File: src/rtl/counter_sequencer.sv
// counter_sequencer: run controller sequencing a binary event counter through start/pause/stop/terminal count
module counter_sequencer #(
  parameter int WIDTH = 3,
  parameter logic [WIDTH-1:0] DEFAULT_TC = WIDTH'(7)
) (
  input  logic             clk,
  input  logic             rst_n,
  input  logic             start,
  input  logic             stop,
  input  logic             pause,
  input  logic             cfg_we,
  input  logic [WIDTH-1:0] cfg_tc,
  input  logic             cfg_periodic,
  output logic [WIDTH-1:0] cnt,
  output logic             busy,
  output logic             done,
  output logic             tc_pulse,
  output logic             cfg_err
);
  typedef enum logic [1:0] {IDLE, RUN, HOLD, DONE} state_t;
  state_t state, state_n;
  logic [WIDTH-1:0] tc_reg, tc_n, cnt_n;
  logic per_reg, per_n, pulse_n, err_n, active;
  assign active = (state == RUN) || (state == HOLD);
  always_comb begin
    state_n = state;
    cnt_n   = cnt;
    tc_n    = tc_reg;
    per_n   = per_reg;
    pulse_n = 1'b0;
    err_n   = 1'b0;
    if (stop) begin
      state_n = IDLE;
      cnt_n   = '0;
    end else begin
      if (cfg_we && active) err_n = 1'b1;
      if (cfg_we && !active) begin
        tc_n  = cfg_tc;
        per_n = cfg_periodic;
      end
      if (start && !active) begin
        state_n = RUN;
        cnt_n   = '0;
      end else if (active && pause) begin
        state_n = HOLD;
      end else if (active) begin
        // leaving HOLD counts on the same edge, so a pause costs exactly its length
        pulse_n = (cnt == tc_reg);
        state_n = (cnt == tc_reg && !per_reg) ? DONE : RUN;
        cnt_n   = (cnt != tc_reg) ? cnt + 1'b1 : (per_reg ? '0 : cnt);
      end
    end
  end
  always_ff @(posedge clk or negedge rst_n) begin
    if (!rst_n) begin
      state    <= IDLE;
      cnt      <= '0;
      tc_reg   <= DEFAULT_TC;
      per_reg  <= 1'b0;
      busy     <= 1'b0;
      done     <= 1'b0;
      tc_pulse <= 1'b0;
      cfg_err  <= 1'b0;
    end else begin
      state    <= state_n;
      cnt      <= cnt_n;
      tc_reg   <= tc_n;
      per_reg  <= per_n;
      busy     <= (state_n == RUN) || (state_n == HOLD);
      done     <= (state_n == DONE);
      tc_pulse <= pulse_n;
      cfg_err  <= err_n;
    end
  end
endmodule
File: config.mk
export PLATFORM = ihp-sg13g2
export DESIGN_NAME = counter_sequencer
export DESIGN_NICKNAME = d
export VERILOG_FILES = /design/src/rtl/counter_sequencer.sv
export SDC_FILE = /design/constraint.sdc
export NUM_CORES = 1
export LEC_CHECK = 0
export ABC_AREA = 1
export BUFFER_PORTS_ARGS = -buffer_cell sg13g2_buf_4
export CELL_PAD_IN_SITES_DETAIL_PLACEMENT = 1
export CELL_PAD_IN_SITES_GLOBAL_PLACEMENT = 1
export CORE_AREA = 18 18 81 84
export CTS_CLUSTER_SIZE = 6
export DETAILED_ROUTE_END_ITERATION = 10
export DIE_AREA = 0 0 99 102
export PLACE_DENSITY = 0.72
export SLEW_MARGIN = 10
export SYNTH_ARGS = -nofsm -noshare
export SYNTH_HDL_FRONTEND = slang
export SYNTH_SLANG_ARGS = --single-unit
File: constraint.sdc
create_clock -name clk -period 2 [get_ports clk]
set_input_delay 0.4 -clock clk [delete_from_list [all_inputs] [get_ports clk]]
set_output_delay 0.4 -clock clk [all_outputs]
set_load 0.02 [all_outputs]
==> qor.csv, run 1 <==
stage,metric,value,unit
cells_and_area,diode count,0,
synthesis,Synth area leaders,"dfrbpq_1 55%, nand2_1 13%, nand3_1 4.7%, nor2_1 4.4%, inv_1 3.8%",
route,Via Count,492,
pwr,Clock Power Share,0.145,
hold_path,Hold Path Class,register to register,
cts,number of CTS-inserted buffers,3,
floorplanning,# IOs,17,
hold_path,WHS Path Cells,2,
synthesis,Synth Register Bits,13,
sta,max-fanout violation count,0,
worst_setup_path,R2R Path End,cnt[0],
job,max-cap violation count,0,
worst_setup_path,worst path arrival time,1.14,ns
synthesis,Cells after Synth,75,
cells_and_area,multi-input logic area,474,sq um
grt,GR Overflow Total,0,
grt,initial antenna violation count,0,
floorplanning,total die area,0.0101,sq mm
floorplanning,chip width,99,microns
worst_setup_path,Critical Path RT,2.06,ns
sta,Max-slew headroom,0.882,
pwr,Sw Ratio,0.197,
pwr,Lkg Pwr,0.159,uW
cts,CTS tree,done,
cells_and_area,Sequential Area,637,sq um
route,vias per cell,5.18,
grt,Metal4 Usage GRT,0,
cts,"Clk Latency, worst-skew pair",0.17,ns
synthesis,share of the synthesized area in the top cell type,0.548,
sta,final setup fails,0,
grt,vias in the first global route,576,
synthesis,per-instance average area after synthesis,15.5,sq um
route,residual DRC count,0,
route,Antenna Nets Post-Route,0,
outcome,outcome,completed,
cts,Clock Root Buffer,buf_2,
synthesis,"top cells by count, synth","21 x nand2_1, 13 x dfrbpq_1, 8 x inv_1",
pwr,Max VDD drop,0.00376,V
route,routed len/inst,20.8,microns
grt,Total GRT Usage,0.0311,
cts,clock tree buffer depth,2,
floorplanning,Chip Height,102,microns
sta,Slew Limit Fails,0,
route,drt first pass iters,2,
cts,post-cts sizing count,0,
sta,setup_tns,0,ns
worst_setup_path,critical path startpoint category,register,
sta,final count of hold timing violations,0,
pwr,Pint,458,uW
synthesis,Synth area leader,dfrbpq_1,
pwr,Sw Pwr,113,uW
worst_setup_path,CP top delay family,simple AND/OR/NAND/NOR gates,
pwr,part of the power in registers,0.699,
grt,first-pass GRT wire length,3350,microns
hold_path,min-delay src,per_reg,
placed_design,post-DP HPWL,1700,microns
sta,worst hold slack,0.311,ns
cts,H-tree Lvls,1,
placed_design,routability cong.,0.470,
cells_and_area,share of post-route cells with drive strength above 1,0.263,
synthesis,Synth cell types,16,
sta,setup slack after layout,0.921,ns
synthesis,"Top FF cell, synth",dfrbpq_1,
cts,"Reg clk slew, reported paths",0.07,ns
worst_setup_path,crit-path max cell delay,0.25,ns
worst_setup_path,Crit-path slowest cell,dfrbpq_1,
cts,CTS Hold Buffers Added,0,
sta,unrepaired setup endpoints after global routing,no,
floorplanning,Starting Density,0.290,
cells_and_area,Fillers,299,
route,Routed WL,1980,microns
route,Iteration-0 DRC Markers,19,
worst_setup_path,critical-path maximum fanout,6,
hold_path,Hold EP,per_reg,
grt,Global Route Metal3 Usage,0.0517,
grt,Metal2 global-route usage,0.0748,
worst_setup_path,CP dominant cell by count,nand2_1,
worst_setup_path,CP Capture Type,register,
floorplanning,Core ar.,0.00401,sq mm
pwr,PD cells,400,mW/mm^2
worst_setup_path,Critical Path Stages,8,
sta,Least-Margin Pin Slew,0.295,ns
cells_and_area,Syn-to-layout area delta,22.8,%
worst_setup_path,worst-case reg-to-reg path depth,8,
worst_setup_path,cells along the critical path,"xnor2_1, nor2_2, nand3_1, nand2_1, nand3_1, nand2_2, nand2_1, nand2_1",
worst_setup_path,Worst Path Buf+Inv,0,
synthesis,register area share after synthesis,0.548,
synthesis,number of synthesis warnings,1,
pwr,Gate power share,0.156,
placed_design,pre-CTS setup slack,0.872,ns
cts,# clock sinks,13,
synthesis,cell with the most instances after synthesis,nand2_1,
floorplanning,Cell Rows,17,
grt,largest net degree at the start of global routing,9,
placed_design,port buffer count,16,
sta,fmax,926,MHz
sta,min Tclk post-route,1.08,ns
sta,clk_skew,0.00647,ns
worst_setup_path,r2r setup slk,0.92,ns
cts,postcts setup bufs,0,
cells_and_area,Layout Nets,106,
sta,Final Cycle Share,0.540,
worst_setup_path,Reg-to-Reg Start,cnt[0],
floorplanning,tap cells,0,
worst_setup_path,crit path kind,register to register,
synthesis,mapped cell area,0.00116,sq mm
synthesis,synthesized net count,85,
grt,GRT Max-Usage Layer,Metal2,
[final cells by class]
cell class                 count  share of cell area
inverter                       8              0.0305
clock inverter                 1             0.00382
clock buffer                   3              0.0191
multi-input combinational     53               0.332
sequential                    13               0.447
timing repair buffer          17               0.168
[placed cells by master, fill, tap and decap left out, types with 2 or more instances in the layout]
cell type / synthesis / layout
nor2_1: 7 / 7
nor2_2: 3 / 3
nand3_1: 6 / 6
dfrbpq_1: 13 / 13
xnor2_1: 2 / 2
buf_4: 0 / 16
buf_2: 0 / 3
nand2_2: 2 / 2
nand2_1: 21 / 21
inv_1: 8 / 9
xor2_1: 2 / 2
o21ai_1: 3 / 3
a21oi_1: 3 / 3
[power by group through the flow]
stage	Clock, uW	Combinational [uW]	Sequential, uW
final	82.8	89.1	399
after global routing	95.9	102	400
after CTS	86.9	90.9	399
after detailed placement	0	90.7	406
after global placement	0	87.6	405
after floorplan	0	47.6	409
[how the worst max path moves through the flow]
| stage | end | from | slack [ns] |
|---|---|---|---|
| 6_report | cnt[0] | cnt[0] | 0.92 |
| 5_1_grt | cnt[0] | cnt[0] | 0.77 |
| 4_1_cts | cnt[1] | cnt[0] | 0.89 |
| 3_5_place_dp | cnt[1] | start | 0.87 |
| 3_3_place_gp | cnt[1] | start | 0.91 |
| 2_1_floorplan | cnt[0] | cnt[0] | 1.02 |
[metrics by stage]
stage                     power (uW)  utilization  cell area [sq um]  instances
final                            570        0.356               1430         95
after global routing             598        0.356               1430         95
after CTS                        577        0.356               1430         95
after detailed placement         497        0.348               1390         91
after global placement           493        0.348               1390         91
after floorplan                  456            -               1160         75
[metal layers]
layer   vias to the layer above  wire, microns
Metal5                        -              0
Metal4                        0              0
Metal3                        0            887
Metal2                      205           1090
Metal1                      287              -
[worst reg2reg max path: cells and delay by family, from the launching register on]
kind,cells,stage delay [ns]
and+or+nand+nor,7,0.60
DFF,1,0.25
xor gates and xnor gates,1,0.13
[logic make-up (layout without fill, tap and decap cells)]
logic type | Yosys count | in the layout | share of synthesized area
simple gates | 43 | 43 | 0.311
buf+inv | 9 | 29 | 0.0438
compound gates | 6 | 6 | 0.0469
xor+xnor | 4 | 4 | 0.0500
flops | 13 | 13 | 0.548
Power figures use the tool's default switching activity.
==> run 2, diff against run 1 <==
- ABC_AREA: 1 -> 0
- PLACE_DENSITY: 0.72 -> 0.7
- clock period: 2 -> 1.1 ns (I/O delays scaled with it)
==> qor.csv, run 2 <==
stage,metric,value,unit
outcome,outcome,completed,
sta,clk_skew,0.00425,ns
synthesis,share of the synthesized area in the top cell type,0.556,
synthesis,Synth area leaders,"dfrbpq_1 56%, a21oi_1 4.8%, nand2_1 4.4%, nor2_1 4.4%, o21ai_1 4.0%",
cts,CTS tree,done,
sta,Slew Limit Fails,0,
sta,final count of hold timing violations,0,
floorplanning,Core ar.,0.00401,sq mm
cells_and_area,final core occ,0.361,
route,residual DRC count,0,
grt,largest net degree at the start of global routing,9,
cells_and_area,"commonest non-fill, non-tap cells in the layout","16 x buf_4, 13 x dfrbpq_1, 7 x nor2_1, 7 x nand2_1, 6 x a21oi_1",
job,max-cap violation count,0,
sta,final setup fails,0,
synthesis,number of synthesis warnings,1,
cells_and_area,Fillers,295,
cells_and_area,Syn-to-layout area delta,26.3,%
pwr,Max VDD drop,0.00183,V
worst_setup_path,Worst Path Buf+Inv,0,
floorplanning,Cell Rows,17,
floorplanning,Starting Density,0.286,
hold_path,WHS Path Cells,2,
floorplanning,chip width,99,microns
sta,unrepaired setup endpoints after global routing,no,
cts,postcts setup bufs,0,
pwr,Lkg Pwr,0.160,uW
synthesis,per-instance average area after synthesis,17.3,sq um
hold_path,Hold Path Class,input pin to register,
worst_setup_path,CP Capture Type,register,
sta,setup_tns,0,ns
grt,GR Overflow Total,0,
route,Iteration-0 DRC Markers,33,
floorplanning,tap cells,0,
route,Routed WL,2120,microns
sta,fmax,1020,MHz
synthesis,"Top FF cell, synth",dfrbpq_1,
cts,number of CTS-inserted buffers,3,
synthesis,"top cells by count, synth","13 x dfrbpq_1, 7 x nand2_1, 7 x nor2_1",
cells_and_area,diode count,0,
worst_setup_path,crit path kind,register to register,
synthesis,Synth Register Bits,13,
placed_design,port buffer count,16,
synthesis,mapped cell area,0.00114,sq mm
cts,# clock sinks,13,
synthesis,Cells after Synth,66,
cts,clock tree buffer depth,2,
floorplanning,# IOs,17,
route,Via Count,521,
placed_design,DP Area,0.00141,sq mm
pwr,PD cells,746,mW/mm^2
grt,vias in the first global route,554,
worst_setup_path,crit-path max cell delay,0.21,ns
cells_and_area,Layout Nets,102,
cts,"Clk Latency, worst-skew pair",0.18,ns
route,Routed Metal2 length,1330,microns
route,drt first pass iters,4,
grt,first-pass GRT wire length,3430,microns
synthesis,synthesized net count,76,
route,Metal3 WL,784,microns
grt,initial antenna violation count,0,
cells_and_area,share of post-route cells with drive strength above 1,0.242,
route,routed len/inst,23.3,microns
worst_setup_path,cells along the critical path,"xor2_1, nand4_1, a21o_2, nand2_1, a21o_1",
worst_setup_path,critical-path maximum fanout,3,
sta,Max-slew headroom,0.899,
worst_setup_path,worst-case reg-to-reg path depth,5,
floorplanning,Chip Height,102,microns
floorplanning,total die area,0.0101,sq mm
sta,Final Cycle Share,0.892,
worst_setup_path,critical path startpoint category,register,
worst_setup_path,worst path arrival time,1.05,ns
cells_and_area,design area,0.00145,sq mm
cts,"Reg clk slew, reported paths",0.07,ns
route,Antenna Nets Post-Route,0,
cts,Clock Root Buffer,buf_2,
grt,Total GRT Usage,0.0320,
worst_setup_path,CP top delay family,compound AO/OA/AOI/OAI gates,
sta,Least-Margin Pin Slew,0.254,ns
route,routed wl Metal4,0,microns
sta,max-fanout violation count,0,
cts,post-cts sizing count,0,
placed_design,routability cong.,0.439,
cts,CTS Hold Buffers Added,0,
sta,min Tclk post-route,0.981,ns
worst_setup_path,Critical Path Stages,5,
synthesis,Synth area leader,dfrbpq_1,
cts,H-tree Lvls,1,
worst_setup_path,Critical Path RT,1.16,ns
synthesis,cell with the most instances after synthesis,dfrbpq_1,
route,vias per cell,5.73,
worst_setup_path,Crit-path slowest cell,dfrbpq_1,
synthesis,Synth cell types,18,
placed_design,post-DP HPWL,1740,microns
cells_and_area,"most common cell after layout, fill and taps aside",buf_4,
synthesis,register area share after synthesis,0.556,
==> run 2: path summary, 6_finish.rpt <==
check	start	end	slack, ns
max in group asynchronous	rst_n	per_reg	0.61
setup / recovery	tc_reg[2]	cnt[1]	0.12
setup reg to reg	tc_reg[2]	cnt[1]	0.12
min in group asynchronous	rst_n	state[1]	0.26
hold reg to reg	per_reg	per_reg	0.32
hold / removal	cfg_tc[1]	tc_reg[1]	0.18
==> run 2: final cells by class <==
type,instances,area (sq um),share of cell area
Timing Repair Buffer,21,269,0.186
Clock buffer,3,27.2,0.0188
Inverter,3,16.3,0.0113
Clock inverter,1,5.44,0.00376
Sequential cell,13,637,0.440
Multi-Input combinational cell,50,492,0.340
==> run 2: per-stage QoR <==
step	total power (uW)	std cells	hold slack (ns)	worst slack, ns
finish	1080	91	0.182	0.119
global route	1130	91	0.160	0.0161
CTS	1090	91	0.178	0.110
detailed placement	942	87	0.298	0.136
global placement	937	87	0.297	0.157
floorplan	859	66	0.273	0.138
==> run 2: cells by family after synthesis <==
family / share of synthesized area
AND/OR/NAND/NOR: 0.233
AO/OA/AOI/OAI: 0.146
flip-flops: 0.556
XOR/XNOR: 0.0507
buffers and inverters: 0.0143
==> run 2: routing by layer <==
layer   share of wire  vias to the layer above  global-route usage
Metal5              0                        -                   0
Metal1              -                      286                   -
Metal2           0.63                      235              0.0931
Metal4              0                        0                   0
Metal3           0.37                        0              0.0405
==> run 2: where the power goes <==
part | switching (uW) | internal, uW | total [uW]
Clock | 95.2 | 57.6 | 153
Sequential | 22.0 | 704 | 726
Combinational | 107 | 93.3 | 200
==> run 3, diff against run 2 <==
- SETUP_SLACK_MARGIN: default -> 0.2
==> qor.csv, run 3 (synthesis gave the netlist of run 2 again) <==
stage,metric,value,unit
worst_setup_path,CP top delay family,compound AO/OA/AOI/OAI gates,
grt,GR Overflow Total,0,
grt,initial antenna violation count,0,
grt,Total GRT Usage,0.0335,
sta,setup slack after layout,0.104,ns
pwr,Pint,892,uW
pwr,part of the power in registers,0.643,
cells_and_area,"most common cell after layout, fill and taps aside",buf_4,
cts,H-tree Lvls,1,
worst_setup_path,cells along the critical path,"xor2_1, nand4_1, a21o_2, nand2_2, a21o_1",
cells_and_area,design area,0.00159,sq mm
cts,clock tree buffer depth,2,
grt,vias in the first global route,598,
job,max-cap violation count,0,
cells_and_area,multi-input logic area,519,sq um
floorplanning,# IOs,17,
cts,"Reg clk slew, reported paths",0.07,ns
sta,Slew Limit Fails,0,
grt,largest net degree at the start of global routing,9,
worst_setup_path,Crit-path slowest cell,dfrbpq_1,
grt,GRT Max-Usage Layer,Metal2,
pwr,Sw Ratio,0.215,
floorplanning,chip width,99,microns
sta,min Tclk post-route,0.996,ns
worst_setup_path,critical-path maximum fanout,3,
sta,setup_tns,0,ns
route,routed len/inst,23.2,microns
pwr,PD cells,716,mW/mm^2
route,Routed WL,2370,microns
sta,Max-slew headroom,0.909,
floorplanning,Cell Rows,17,
floorplanning,total die area,0.0101,sq mm
sta,fmax,1000,MHz
placed_design,post-DP HPWL,1640,microns
cells_and_area,"commonest non-fill, non-tap cells in the layout","16 x buf_4, 13 x buf_1, 7 x dfrbpq_2, 6 x dfrbpq_1",
cts,Clock Root Buffer,buf_2,
cells_and_area,Fillers,295,
worst_setup_path,worst path arrival time,1.06,ns
hold_path,Hold Path Class,input pin to register,
floorplanning,Chip Height,102,microns
sta,final setup fails,0,
placed_design,DP Area,0.00139,sq mm
pwr,Sw Pwr,244,uW
placed_design,pre-CTS setup slack,0.0733,ns
pwr,Max VDD drop,0.00504,V
cells_and_area,diode count,0,
floorplanning,tap cells,0,
cts,"Clk Latency, worst-skew pair",0.17,ns
pwr,Clock Power Share,0.131,
cells_and_area,Sequential Area,650,sq um
sta,final count of hold timing violations,0,
route,routed wl Metal4,0,microns
worst_setup_path,Worst Path Buf+Inv,0,
placed_design,routability cong.,0.470,
floorplanning,Starting Density,0.286,
route,Routed Metal2 length,1350,microns
worst_setup_path,CP Capture Type,register,
floorplanning,Core ar.,0.00401,sq mm
cts,# clock sinks,13,
outcome,outcome,completed,
cts,number of CTS-inserted buffers,3,
cts,CTS tree,done,
sta,clk_skew,0.000468,ns
worst_setup_path,Critical Path RT,1.16,ns
grt,Metal2 global-route usage,0.0785,
pwr,Gate power share,0.226,
route,Iteration-0 DRC Markers,31,
worst_setup_path,critical path startpoint category,register,
worst_setup_path,crit-path max cell delay,0.21,ns
cts,CTS Hold Buffers Added,0,
pwr,Lkg Pwr,0.150,uW
route,Metal3 WL,1010,microns
route,drt first pass iters,2,
grt,first-pass GRT wire length,3660,microns
route,Via Count,566,
sta,unrepaired setup endpoints after global routing,yes,
route,Antenna Nets Post-Route,0,
grt,Metal4 Usage GRT,0,
sta,Final Cycle Share,0.906,
cells_and_area,Layout Nets,113,
placed_design,port buffer count,16,
cells_and_area,share of post-route cells with drive strength above 1,0.373,
cells_and_area,Syn-to-layout area delta,38.5,%
sta,Least-Margin Pin Slew,0.228,ns
worst_setup_path,crit path kind,register to register,
route,vias per cell,5.55,
sta,max-fanout violation count,0,
grt,Global Route Metal3 Usage,0.0572,
route,residual DRC count,0,
## run 3: changes by cell type in the layout (fill, tap and decap cells not counted), sizes merged
cell,previous run,this run
buf,24,35
## run 3: cell type report
cell class | instances | area share
repair buffers | 32 | 0.232
flip-flops and latches | 13 | 0.410
clock inverters | 1 | 0.00343
clock buffers | 3 | 0.0172
inverters | 3 | 0.0103
multi-input cells | 50 | 0.327
## run 3: what timing repair did
action | 4_1_cts | 5_1_grt
pin swaps | 7 | 7
setup buffers | 10 | 5
gates resized for setup | 5 | 5
setup endpoints to repair | 6 | 10
## run 3: path summary, 6_finish.rpt
path | cells past startpoint | end | slack [ns] | from
min in group asynchronous | 1 | state[1] | 0.24 | rst_n
setup reg to reg | 5 | cnt[2] | 0.10 | tc_reg[0]
setup / recovery | 5 | cnt[2] | 0.10 | tc_reg[0]
hold / removal | 2 | tc_reg[1] | 0.18 | cfg_tc[1]
hold reg to reg | 2 | tc_reg[1] | 0.32 | tc_reg[1]
max in group asynchronous | 2 | tc_pulse | 0.66 | rst_n
## run 3: routing by layer
metal / part of all wire / up-vias
Metal4: 0 / 0
Metal5: 0 / -
Metal2: 0.57 / 256
Metal3: 0.43 / 0
Metal1: - / 310
## run 3: worst register-to-register path, stage by stage, from the launching register on
cell	delay, ns
dfrbpq_1	0.21
xor2_1	0.15
nand4_1	0.19
a21o_2	0.21
nand2_2	0.04
a21o_1	0.10
## run 3: per-stage QoR
stage | std cells | hold WS [ns] | utilization | total power, uW
2_1_floorplan | 66 | 0.273 | - | 861
3_3_place_gp | 83 | 0.300 | 0.348 | 931
3_5_place_dp | 83 | 0.308 | 0.348 | 938
4_1_cts | 97 | 0.179 | 0.378 | 1110
5_1_grt | 102 | 0.172 | 0.395 | 1190
6_report | 102 | 0.183 | 0.395 | 1140
## run 3: power by group through the flow
stage	Combinational (uW)	Sequential [uW]	Clock (uW)
finish	256	731	149
global route	283	734	168
CTS	225	731	153
detailed placement	195	744	0
global placement	188	743	0
floorplan	113	748	0
